`src/rtl/tx_byte_ctrl.sv`:
```
// tx_byte_ctrl: serial slave transmit byte sequencer that pops the FIFO, gates MSB-first shifting
// to SCL falling edges, samples the master ACK/NACK and chains bytes until NACK, STOP or underrun.
module tx_byte_ctrl (
    input  logic clk,
    input  logic n_rst,
    input  logic tx_start,
    input  logic start_found,
    input  logic stop_found,
    input  logic rising_edge_found,
    input  logic falling_edge_found,
    input  logic sda_in,
    input  logic fifo_empty,
    output logic fifo_pop,
    output logic load_data,
    output logic tx_enable,
    output logic sda_drive,
    output logic byte_done,
    output logic nack,
    output logic underrun,
    output logic abort
);
    typedef enum logic [2:0] {IDLE, LOAD, SEND, ACK_WAIT, ACK_HOLD} state_t;
    state_t state, state_nxt;
    logic [3:0] cnt, cnt_nxt;
    logic byte_done_nxt, nack_nxt, underrun_nxt, abort_nxt;

    always_ff @(posedge clk or negedge n_rst) begin
        if (!n_rst) begin
            state     <= IDLE;
            cnt       <= '0;
            byte_done <= 1'b0;
            nack      <= 1'b0;
            underrun  <= 1'b0;
            abort     <= 1'b0;
        end else begin
            state     <= state_nxt;
            cnt       <= cnt_nxt;
            byte_done <= byte_done_nxt;
            nack      <= nack_nxt;
            underrun  <= underrun_nxt;
            abort     <= abort_nxt;
        end
    end

    always_comb begin
        state_nxt     = state;
        cnt_nxt       = cnt;
        byte_done_nxt = 1'b0;
        nack_nxt      = 1'b0;
        underrun_nxt  = 1'b0;
        abort_nxt     = 1'b0;
        case (state)
            IDLE: if (tx_start) begin
                underrun_nxt = fifo_empty;
                state_nxt    = fifo_empty ? IDLE : LOAD;
            end
            LOAD: begin
                cnt_nxt   = '0;
                state_nxt = SEND;
            end
            // cnt[3] is the terminal flag: set by the 8th falling edge
            SEND: if (falling_edge_found) begin
                cnt_nxt   = cnt + 4'd1;
                state_nxt = cnt_nxt[3] ? ACK_WAIT : SEND;
            end
            ACK_WAIT: if (rising_edge_found) begin
                byte_done_nxt = 1'b1;
                nack_nxt      = sda_in;
                state_nxt     = sda_in ? IDLE : ACK_HOLD;
            end
            ACK_HOLD: if (falling_edge_found) begin
                underrun_nxt = fifo_empty;
                state_nxt    = fifo_empty ? IDLE : LOAD;
            end
            default: state_nxt = IDLE;
        endcase
        if (state != IDLE && (start_found || stop_found)) begin
            state_nxt     = IDLE;
            byte_done_nxt = 1'b0;
            nack_nxt      = 1'b0;
            underrun_nxt  = 1'b0;
            abort_nxt     = 1'b1;
        end
    end

    assign load_data = state == LOAD;
    assign fifo_pop  = state == LOAD;
    assign tx_enable = state == SEND;
    assign sda_drive = state == SEND;
endmodule

```
`config.mk`:
```
export PLATFORM = ihp-sg13g2
export DESIGN_NAME = tx_byte_ctrl
export DESIGN_NICKNAME = d
export VERILOG_FILES = /design/src/rtl/tx_byte_ctrl.sv
export SDC_FILE = /design/constraint.sdc
export NUM_CORES = 1
export LEC_CHECK = 0
export BUFFER_PORTS_ARGS = -buffer_cell sg13g2_buf_2
export CAP_MARGIN = 20
export CORE_AREA = 20 20 83 86
export DETAILED_ROUTE_END_ITERATION = 16
export DIE_AREA = 0 0 103 106
export SKIP_LAST_GASP = 1
export SYNTH_ARGS = -nofsm -noshare
export SYNTH_HDL_FRONTEND = slang
export SYNTH_SLANG_ARGS = --single-unit
```
`constraint.sdc`:
```
create_clock -name clk -period 1.05 [get_ports clk]
set_input_delay 0.21 -clock clk [delete_from_list [all_inputs] [get_ports clk]]
set_output_delay 0.21 -clock clk [all_outputs]
set_load 0.01 [all_outputs]
```
==> results of run 1 <==
-- worst reg2reg max path: stages (launching register included) --
cell,delay [ns]
dfrbpq_1,0.28
mux2_1,0.21
o21ai_1,0.09
a221oi_1,0.09
a221oi_1,0.14
-- state kept, by name, summed over array words and instances (netlist names) --
signal     cells
cnt            4
nack           1
abort          1
state          3
underrun       1
byte_done      1
-- routing by layer --
layer | wire length [um] | up-vias | global-route usage, %
Metal5 | 0 | - | 0
Metal4 | 27 | 0 | 0
Metal3 | 866 | 6 | 3.92
Metal2 | 1260 | 248 | 8.83
Metal1 | - | 305 | -
-- cell type report --
class / instances / area [um2] / area share, %
clock inverter: 1 / 5.44 / 0.413
timing repair buffer: 21 / 181 / 13.8
inverter: 4 / 21.8 / 1.65
clock buffer: 3 / 27.2 / 2.07
multi-input combinational: 52 / 539 / 40.9
sequential: 11 / 543 / 41.2
-- cell families (layout without fill, tap and decap cells) --
| logic type | Yosys count | after routing | share of synthesized area (%) |
|---|---|---|---|
| and+or+nand+nor | 32 | 32 | 27.2 |
| xor gates and xnor gates | 1 | 1 | 1.20 |
| DFF | 11 | 11 | 44.7 |
| muxes | 1 | 1 | 1.50 |
| buffers and inverters | 9 | 29 | 10.7 |
| AOI/OAI and AO/OA | 18 | 18 | 14.7 |
-- synthesized netlist by cell type, drive strengths merged --
| cell type | count | share of area (%) |
|---|---|---|
| nor2 | 5 | 3.6 |
| o21ai | 6 | 4.5 |
| buf | 5 | 8.9 |
| xnor2 | 1 | 1.2 |
| nand4 | 1 | 0.90 |
| a221oi | 2 | 2.4 |
| or3 | 1 | 1.1 |
| dfrbpq | 11 | 45 |
| nor3 | 2 | 1.5 |
| nand2 | 2 | 1.2 |
| a22oi | 2 | 1.8 |
| nor4 | 3 | 3.6 |
| nand3b | 3 | 3.2 |
| nor2b | 1 | 0.75 |
| nand3 | 5 | 3.8 |
| and4 | 1 | 1.2 |
| inv | 4 | 1.8 |
| mux2 | 1 | 1.5 |
| nand2b | 3 | 2.7 |
| a21oi | 8 | 6.0 |
| and2 | 5 | 3.8 |
-- path summary, 6_finish.rpt --
check | startpoint | to | slack, ns
hold / removal | start_found | byte_done$_DFF_PN0_ | 0.18
hold reg to reg | cnt[2]$_DFFE_PN0P_ | cnt[2]$_DFFE_PN0P_ | 0.33
setup / recovery | state[1]$_DFFE_PN0P_ | load_data | 0.08
max in group asynchronous | n_rst | state[1]$_DFFE_PN0P_ | 0.56
min in group asynchronous | n_rst | cnt[3]$_DFFE_PN0P_ | 0.28
setup reg to reg | state[1]$_DFFE_PN0P_ | state[0]$_DFFE_PN0P_ | 0.10
-- metrics by stage --
stage          util, %  hold WS [ns]
2_1_floorplan        -         0.272
5_1_grt           34.9         0.178
4_1_cts           34.8         0.180
3_3_place_gp      33.9         0.306
6_report          34.9         0.183
3_5_place_dp      33.9         0.312
-- power by group through the flow --
stage,Sequential [mW],Combinational [mW],Clock [mW]
after global routing,0.703,0.337,0.172
after CTS,0.694,0.307,0.158
after global placement,0.702,0.303,0
after detailed placement,0.705,0.305,0
final,0.698,0.303,0.154
after floorplan,0.687,0.250,0
==> run metrics, run 1 <==
clk buf depth 2; tap cells 0; Final Worst Setup Slack between 0.07 and 0.08 ns; Power Dens Cells between 800 and 900 mW/mm2; mean post-synth cell area about 17 um2; Startpoint Class register; # rows 16; # resized after CTS 0; core area about 0.0038 mm2; Worst-path clk slew 0.07 ns; latest clock arrival within the worst-skew pair approximately 0.17 ns; DRT Pass-1 Iters 4; area delta synth->final 9.17%; setup violators final 0; critical path buffer and inverter count 2; Critical Path Max Stage Delay 0.26 ns; worst endpoint required time 0.84 ns; dpl ws ~0.12 ns; Net Sw Power 313 uW; first-pass GRT wire length between 3000 and 4000 um; final wirelength ~2200 um; I/O Buffers 16; Reg power frac around 60%; CP top delay family flip-flops; Final Non-Filler Cells between 90 and 100; vias per cell approximately 6; commonest non-fill, non-tap cell in the layout buf_2; Static Leak roughly 160 nW; dpl cell area between 0.001 and 0.0015 mm2; Yosys reg bits 11; Worst Skew 0.000737 ns; I/O pin count 17; WP depth 3; RSZ-0062 raised after global routing no; Global Route Usage Sum ~3%; Detailed Place HPWL around 1700 um; Hold Path Depth 2; Hold Path Class in2reg; Pint around 840 uW; Synth Cell Area around 0.0012 mm2; Comb pwr share about a quarter; share of cells above drive strength 1 a little over a quarter; sw frac 27.1%; max-fanout violation count 0; Sum Neg Setup Slack 0 ns; Nets between 100 and 150; cts-stage hold buffer count 0; Die Span Y 106 um; Register-to-Register Path Depth 4; Hold Fails Final Rpt 0; Tot Pwr between 1 and 1.5 mW; crit path max-delay cell type dfrbpq_1; max_cap viols 0; CTS tree done; GP Congestion between 0.4 and 0.5; Ys Warns 1; CP arrival ~0.76 ns; Seq/Total Area, Yosys between 40% and 50%; Final Instance Area 0.00132 mm2; Post-CTS Setup Bufs 0; endpoint class of the critical path primary output; placed cell count 88; Ant. Diodes 0; die footprint 0.0109 mm2; maximum vdd drop 5880 uV; status completed; Slew Viols, Final 0; synthesized instance count 72; most frequent cells in the layout buf_2 (19), dfrbpq_1 (9), a21oi_1 (8), o21ai_1 (6); Initial Utilization between 30% and 40%; Fmax 1030 MHz; TritonCTS Buffers 3; clock sinks 11; # H-tree levels 1; initial antenna violation count 0; post-route ant nets 0; wire per inst roughly 23 um; die width approximately 100 um; # DRC 0; vias in the first global route 575; min cycle time layout between 0.9 and 1 ns; clock root cell buf_2; syn nets 81; initial DRC count 32; CP Max Fanout 8; CP cell instances buf_1, nor2_1, buf_2; Clock power frac approximately an eighth; final period utilization 92.7%; vias post-DR between 500 and 600; overflow left after global routing 0; Slew headroom between 90% and 100%; # fillers between 200 and 300; post-synthesis cell type count 26; Least-Margin Pin Slew 0.158 ns; Crit Path Class reg2out; largest net degree at the start of global routing 9
(Power assumes the default switching activity.)
==> run 2: changes to the inputs <==
--- a/config.mk
+++ b/config.mk
@@ -10,6 +10,7 @@
 export CORE_AREA = 20 20 83 86
 export DETAILED_ROUTE_END_ITERATION = 16
 export DIE_AREA = 0 0 103 106
+export PLACE_DENSITY = 0.56
 export SKIP_LAST_GASP = 1
 export SYNTH_ARGS = -nofsm -noshare
 export SYNTH_HDL_FRONTEND = slang
==> run metrics, run 2 (synthesized netlist as in run 1, its figures left out) <==
overflow left after global routing 0 (unchanged); max-fanout violation count 0 (unchanged); I/O pin count 17 (unchanged); first-pass GRT wire length 3250 um (-9.2%); CP cell instances nand2b_2, nor2_1, buf_2; Largest Register cnt; Metal2 WL 1150 um (-8.3%); wire per inst 22.5 um (-3.5%); R2R setup slack 0.09 ns (about the same); initial antenna violation count 0 (unchanged); clock sinks 11 (unchanged); Least-Margin Pin Slew 0.155 ns (-0.00256 ns); latest clock arrival within the worst-skew pair 0.16 ns (about the same); endpoint class of the critical path primary output; Power Dens Cells 859 mW/mm2 (-2.0%); min cycle time layout 0.962 ns (-0.0112 ns); largest net degree at the start of global routing 9 (unchanged); GP Congestion 0.489 (-0.87%); die width 103 um (unchanged); clock root cell buf_2; Global Route Usage Sum 2.80% (-0.19 points); clk buf depth 2 (unchanged); maximum vdd drop 5230 uV (-11%); Initial Utilization 32.0% (unchanged); Worst Skew 0.00183 ns (+0.00109 ns); RSZ-0062 raised after global routing no; final wirelength 2120 um (-1.4%); setup violators final 0 (unchanged); status completed; Fmax 1040 MHz (+1.2%); Crit Path Class reg2out; Hold Fails Final Rpt 0 (unchanged); crit path max-delay cell type dfrbpq_1; tap cells 0 (unchanged); core area 0.00377 mm2 (unchanged); share of cells above drive strength 1 27.7% (+0.49 points); I/O Buffers 16 (unchanged); vias per cell 6.01 (-1.1%); TritonCTS Buffers 3 (unchanged); wire length on Metal3 937 um (+8.2%); critical path buffer and inverter count 1 (-1); Critical Path Max Stage Delay 0.28 ns (+0.02 ns); die footprint 0.0109 mm2 (unchanged); worst endpoint required time 0.84 ns (about the same); dpl cell area 0.00128 mm2 (+0.14%); Worst-path clk slew 0.06 ns (about the same); # DRC 0 (unchanged); Final Worst Setup Slack 0.0878 ns (+0.0112 ns); DR top layer Metal4; Slew Viols, Final 0 (unchanged); vias in the first global route 537 (-6.6%); Slew headroom 93.8% (+0.10 points); Static Leak 156 nW (+0.20%); Ant. Diodes 0 (unchanged); CP arrival 0.75 ns (about the same); max reg flops 4 (unchanged); max_cap viols 0 (unchanged); DRT Pass-1 Iters 4 (unchanged); Startpoint Class register; final period utilization 91.6% (-1.1 points); Regs by FF count cnt: 4 flops, state: 3 flops; Metal4 wire length 30 um (+11%); Final Instance Area 0.00133 mm2 (+1.2%); Detailed Place HPWL 1730 um (-0.19%); most frequent cells in the layout buf_2 (20), dfrbpq_1 (9), a21oi_1 (8), o21ai_1 (6), buf_1 (6); cts-stage hold buffer count 0 (unchanged); # rows 16 (unchanged); vias post-DR 565 (+1.1%); # H-tree levels 1 (unchanged); initial DRC count 33 (+3.1%); Sum Neg Setup Slack 0 ns (unchanged); Finished Core Util 35.3% (+0.43 points); Die Span Y 106 um (unchanged); area delta synth->final 10.5%; Nets 104 (+2.0%); CTS tree done; commonest non-fill, non-tap cell in the layout buf_2; dpl ws 0.110 ns (-0.00598 ns); CP Max Fanout 7 (-1); post-route ant nets 0 (unchanged); # fillers 253 (-2.3%); CP top delay family flip-flops; Hold Path Class in2reg
==> run 2: changes by cell type in the layout (fill, tap and decap cells not counted), sizes merged <==
cell	previous run	this run
buf	24	26
==> run 2: per-stage QoR <==
| step | power [mW] | instances | hold WS (ns) |
|---|---|---|---|
| after floorplan | 0.937 | 72 | 0.272 |
| after global placement | 1.01 | 88 | 0.307 |
| after detailed placement | 1.01 | 88 | 0.307 |
| after CTS | 1.15 | 92 | 0.186 |
| after global routing | 1.21 | 94 | 0.174 |
| final | 1.15 | 94 | 0.190 |
==> run 2: worst paths after layout <==
check                                      from                   end  depth (start not counted)
setup / recovery           state[0]$_DFFE_PN0P_             load_data                          3
hold / removal                      start_found   byte_done$_DFF_PN0_                          2
setup reg to reg           state[0]$_DFFE_PN0P_  state[0]$_DFFE_PN0P_                          5
hold reg to reg              cnt[2]$_DFFE_PN0P_    cnt[2]$_DFFE_PN0P_                          2
max in group asynchronous                 n_rst  state[2]$_DFFE_PN0P_                          2
min in group asynchronous                 n_rst       abort$_DFF_PN0_                          1
==> run 2: repair_timing <==
action | CTS | global route
resized for setup | 0 | 2
setup buffers | 0 | 2
endpoints found under the setup margin | 0 | 2
==> run 2: per-layer routing <==
layer   GRT usage [%]  vias up
Metal5              0        -
Metal4              0        0
Metal3           4.41        7
Metal2           7.22      249
Metal1              -      309
==> run 2: cell type report <==
cell class,instances,area (um2),area share [%]
Timing Repair Buffer,23,198,14.8
Sequential cell,11,543,40.7
Clock buffer,3,27.2,2.04
Multi-Input combinational cell,52,539,40.4
Clock inverter,1,5.44,0.408
Inverter,4,21.8,1.63
==> run 2: power breakdown <==
group / switching [mW] / internal [mW]
logic: 0.173 / 0.135
clock network: 0.0853 / 0.0600
registers: 0.0441 / 0.648
==> run 2: worst register-to-register path, stage delays in order, from the launching register on <==
cell and delay (ns):
dfrbpq_1 0.28, buf_2 0.15, nor2_2 0.07, nand3b_1 0.08
nand3_1 0.09, a221oi_1 0.16
==> run 3: changes to the inputs <==
--- a/config.mk
+++ b/config.mk
@@ -5,12 +5,13 @@
 export SDC_FILE = /design/constraint.sdc
 export NUM_CORES = 1
 export LEC_CHECK = 0
+export ABC_AREA = 1
 export BUFFER_PORTS_ARGS = -buffer_cell sg13g2_buf_2
 export CAP_MARGIN = 20
 export CORE_AREA = 20 20 83 86
 export DETAILED_ROUTE_END_ITERATION = 16
 export DIE_AREA = 0 0 103 106
-export PLACE_DENSITY = 0.56
+export PLACE_DENSITY = 0.55
 export SKIP_LAST_GASP = 1
 export SYNTH_ARGS = -nofsm -noshare
 export SYNTH_HDL_FRONTEND = slang
==> run metrics, run 3 <==
status completed; Nets 115 (+11%); Worst-path clk slew 0.06 ns (about the same); Synth top area share 47.3% (+2.6 points); CP arrival 0.77 ns (+0.02 ns); Seq/Total Area, Yosys 47.3% (+2.6 points); crit path max-delay cell type dfrbpq_2; Startpoint Class register; Pint 969 uW (+15%); tap cells 0 (unchanged); top-count cell post-synth nand2_1; CP Max Fanout 6 (-1); CP cell instances inv_4, nor3_2, buf_2; final period utilization 93.0% (+1.4 points); Fmax 1020 MHz (-1.5%); # DRC 0 (unchanged); dominant synthesized flop cell dfrbpq_1; Crit Path Class reg2out; Hold Fails Final Rpt 0 (unchanged); clock root cell buf_2; Least-Margin Pin Slew 0.187 ns (+0.0321 ns); area delta synth->final 17.8%; maximum vdd drop 11600 uV (+120%); sw frac 30.3% (+3.9 points); # fillers 257 (+1.6%); Largest Register cnt; share of cells above drive strength 1 31.4% (+3.8 points); vias in the first global route 595 (+11%); # rows 16 (unchanged); # H-tree levels 1 (unchanged); Finished Core Util 35.6% (+0.24 points); Die Span Y 106 um (unchanged); I/O pin count 17 (unchanged); vias post-DR 580 (+2.7%); Comb pwr share 31.7% (+4.8 points); Detailed Place HPWL 1750 um (+1.1%); Slew Viols, Final 0 (unchanged); die footprint 0.0109 mm2 (unchanged); clock sinks 11 (unchanged); Clock power frac 10.5% (-2.2 points); max reg flops 4 (unchanged); most frequent cells in the layout buf_2 (19), nand2_1 (16), nand3_1 (13), inv_1 (10), dfrbpq_1 (9); DRT Pass-1 Iters 4 (unchanged); synthesized instance count 83 (+15%); vias per cell 5.52 (-8.1%); worst endpoint required time 0.84 ns (about the same); Critical Path Max Stage Delay 0.25 ns (-0.03 ns); CP top delay family flip-flops; overflow left after global routing 0 (unchanged); Compound-Gate Fraction of Synth Area 5.25% (-9.5 points); initial DRC count 37 (+12%); initial antenna violation count 0 (unchanged); wire per inst 20.4 um (-9.3%); CTS tree done; simple-gate share of the synthesized area 39.7% (+12 points); mean post-synth cell area 13.7 um2 (-18%); multiplexer share of the synthesized area 0% (-1.5 points); die width 103 um (unchanged); critical path buffer and inverter count 2 (+1); cts-stage hold buffer count 0 (unchanged); Reg power frac 57.7% (-2.7 points); min cycle time layout 0.977 ns (+0.0144 ns); I/O Buffers 16 (unchanged); largest net degree at the start of global routing 8 (-1); Synth Cell Area 0.00114 mm2 (-5.6%); endpoint class of the critical path primary output; max-fanout violation count 0 (unchanged); first-pass GRT wire length 3510 um (+7.7%); XOR/XNOR Fraction of Synth Area 0% (-1.2 points); Initial Utilization 30.2% (-1.8 points); core area 0.00377 mm2 (unchanged); post-synthesis cell type count 19 (-27%); Net Sw Power 422 uW (+39%); commonest non-fill, non-tap cell in the layout buf_2; post-route ant nets 0 (unchanged); main combinational cell family by area after synthesis simple AND/OR/NAND/NOR gates; Sum Neg Setup Slack 0 ns (unchanged); final wirelength 2150 um (+1.3%); Hold Path Class in2reg; Yosys reg bits 11 (unchanged); Ys Warns 1 (unchanged); post-synth top area cell dfrbpq_1; RSZ-0062 raised after global routing no; GP Congestion 0.520 (+6.3%); Worst Skew 0.00934 ns (+0.00751 ns); max_cap viols 0 (unchanged); Slew headroom 92.5% (-1.3 points); TritonCTS Buffers 3 (unchanged); setup violators final 0 (unchanged); Static Leak 155 nW (-1.1%); Global Route Usage Sum 3.01% (+0.20 points); largest cells by area after synthesis dfrbpq_1 (47%), nand2_1 (11%), nand3_1 (10%); Regs by FF count cnt: 4 flops, state: 3 flops; Power Dens Cells 1040 mW/mm2 (+21%); clk buf depth 2 (unchanged); syn nets 92 (+14%); latest clock arrival within the worst-skew pair 0.17 ns (about the same); top post-synthesis cells by count nand2_1 (17), nand3_1 (13), dfrbpq_1 (11); Ant. Diodes 0 (unchanged)
run 3: kinds of logic (layout without fill, tap and decap cells):
kind of cell	count (synthesis)	after routing
AND/OR/NAND/NOR	52	52
buffers and inverters	14	36
AO/OA/AOI/OAI	6	6
flip-flops	11	11
run 3: final timing paths:
path                                      startpoint              endpoint  slack, ns  depth (start not counted)
worst max-delay path            state[1]$_DFFE_PN0P_             tx_enable       0.07                          3
worst min-delay path                          sda_in        nack$_DFF_PN0_       0.21                          2
worst max register to register  state[1]$_DFFE_PN0P_    cnt[2]$_DFFE_PN0P_       0.08                          7
worst min register to register    cnt[1]$_DFFE_PN0P_    cnt[1]$_DFFE_PN0P_       0.32                          2
max in group asynchronous                      n_rst    cnt[1]$_DFFE_PN0P_       0.56                          2
min in group asynchronous                      n_rst  state[2]$_DFFE_PN0P_       0.28                          1
run 3: repair_timing:
item	4_1_cts	5_1_grt
pin swaps	0	1
setup endpoints to repair	2	4
gates resized for setup	1	3
gates cloned	0	0
setup buffers	0	3
run 3: area by class of cell:
class | count | area, um2 | share of cell area (%)
Sequential cell | 11 | 543 | 40.4
Timing Repair Buffer | 20 | 174 | 13.0
Clock buffer | 3 | 27.2 | 2.03
Inverter | 12 | 74.4 | 5.54
Multi-Input combinational cell | 58 | 519 | 38.6
Clock inverter | 1 | 5.44 | 0.405
run 3: metal layers:
metal | share of wire, % | track usage (%) | wire, um
Metal5 | 0 | 0 | 0
Metal4 | 2.6 | 0 | 56
Metal3 | 45 | 4.28 | 964
Metal2 | 52 | 8.37 | 1130
run 3: power by group through the flow:
stage               logic [mW]  clock network [mW]  registers [mW]
floorplan                0.291                   0           0.798
global placement         0.422                   0           0.808
global route             0.501               0.173           0.816
finish                   0.441               0.147           0.803
CTS                      0.423               0.156           0.800
detailed placement       0.424                   0           0.808
run 3: stage by stage:
stage	hold WS, ns	setup slack (ns)	power (mW)	cell area, um2	instances
after global routing	0.191	0.00105	1.49	1340	105
after detailed placement	0.302	0.108	1.23	1280	98
final	0.211	0.0733	1.39	1340	105
after global placement	0.300	0.113	1.23	1280	98
after floorplan	0.282	0.190	1.09	1140	83
after CTS	0.203	0.00739	1.38	1310	102
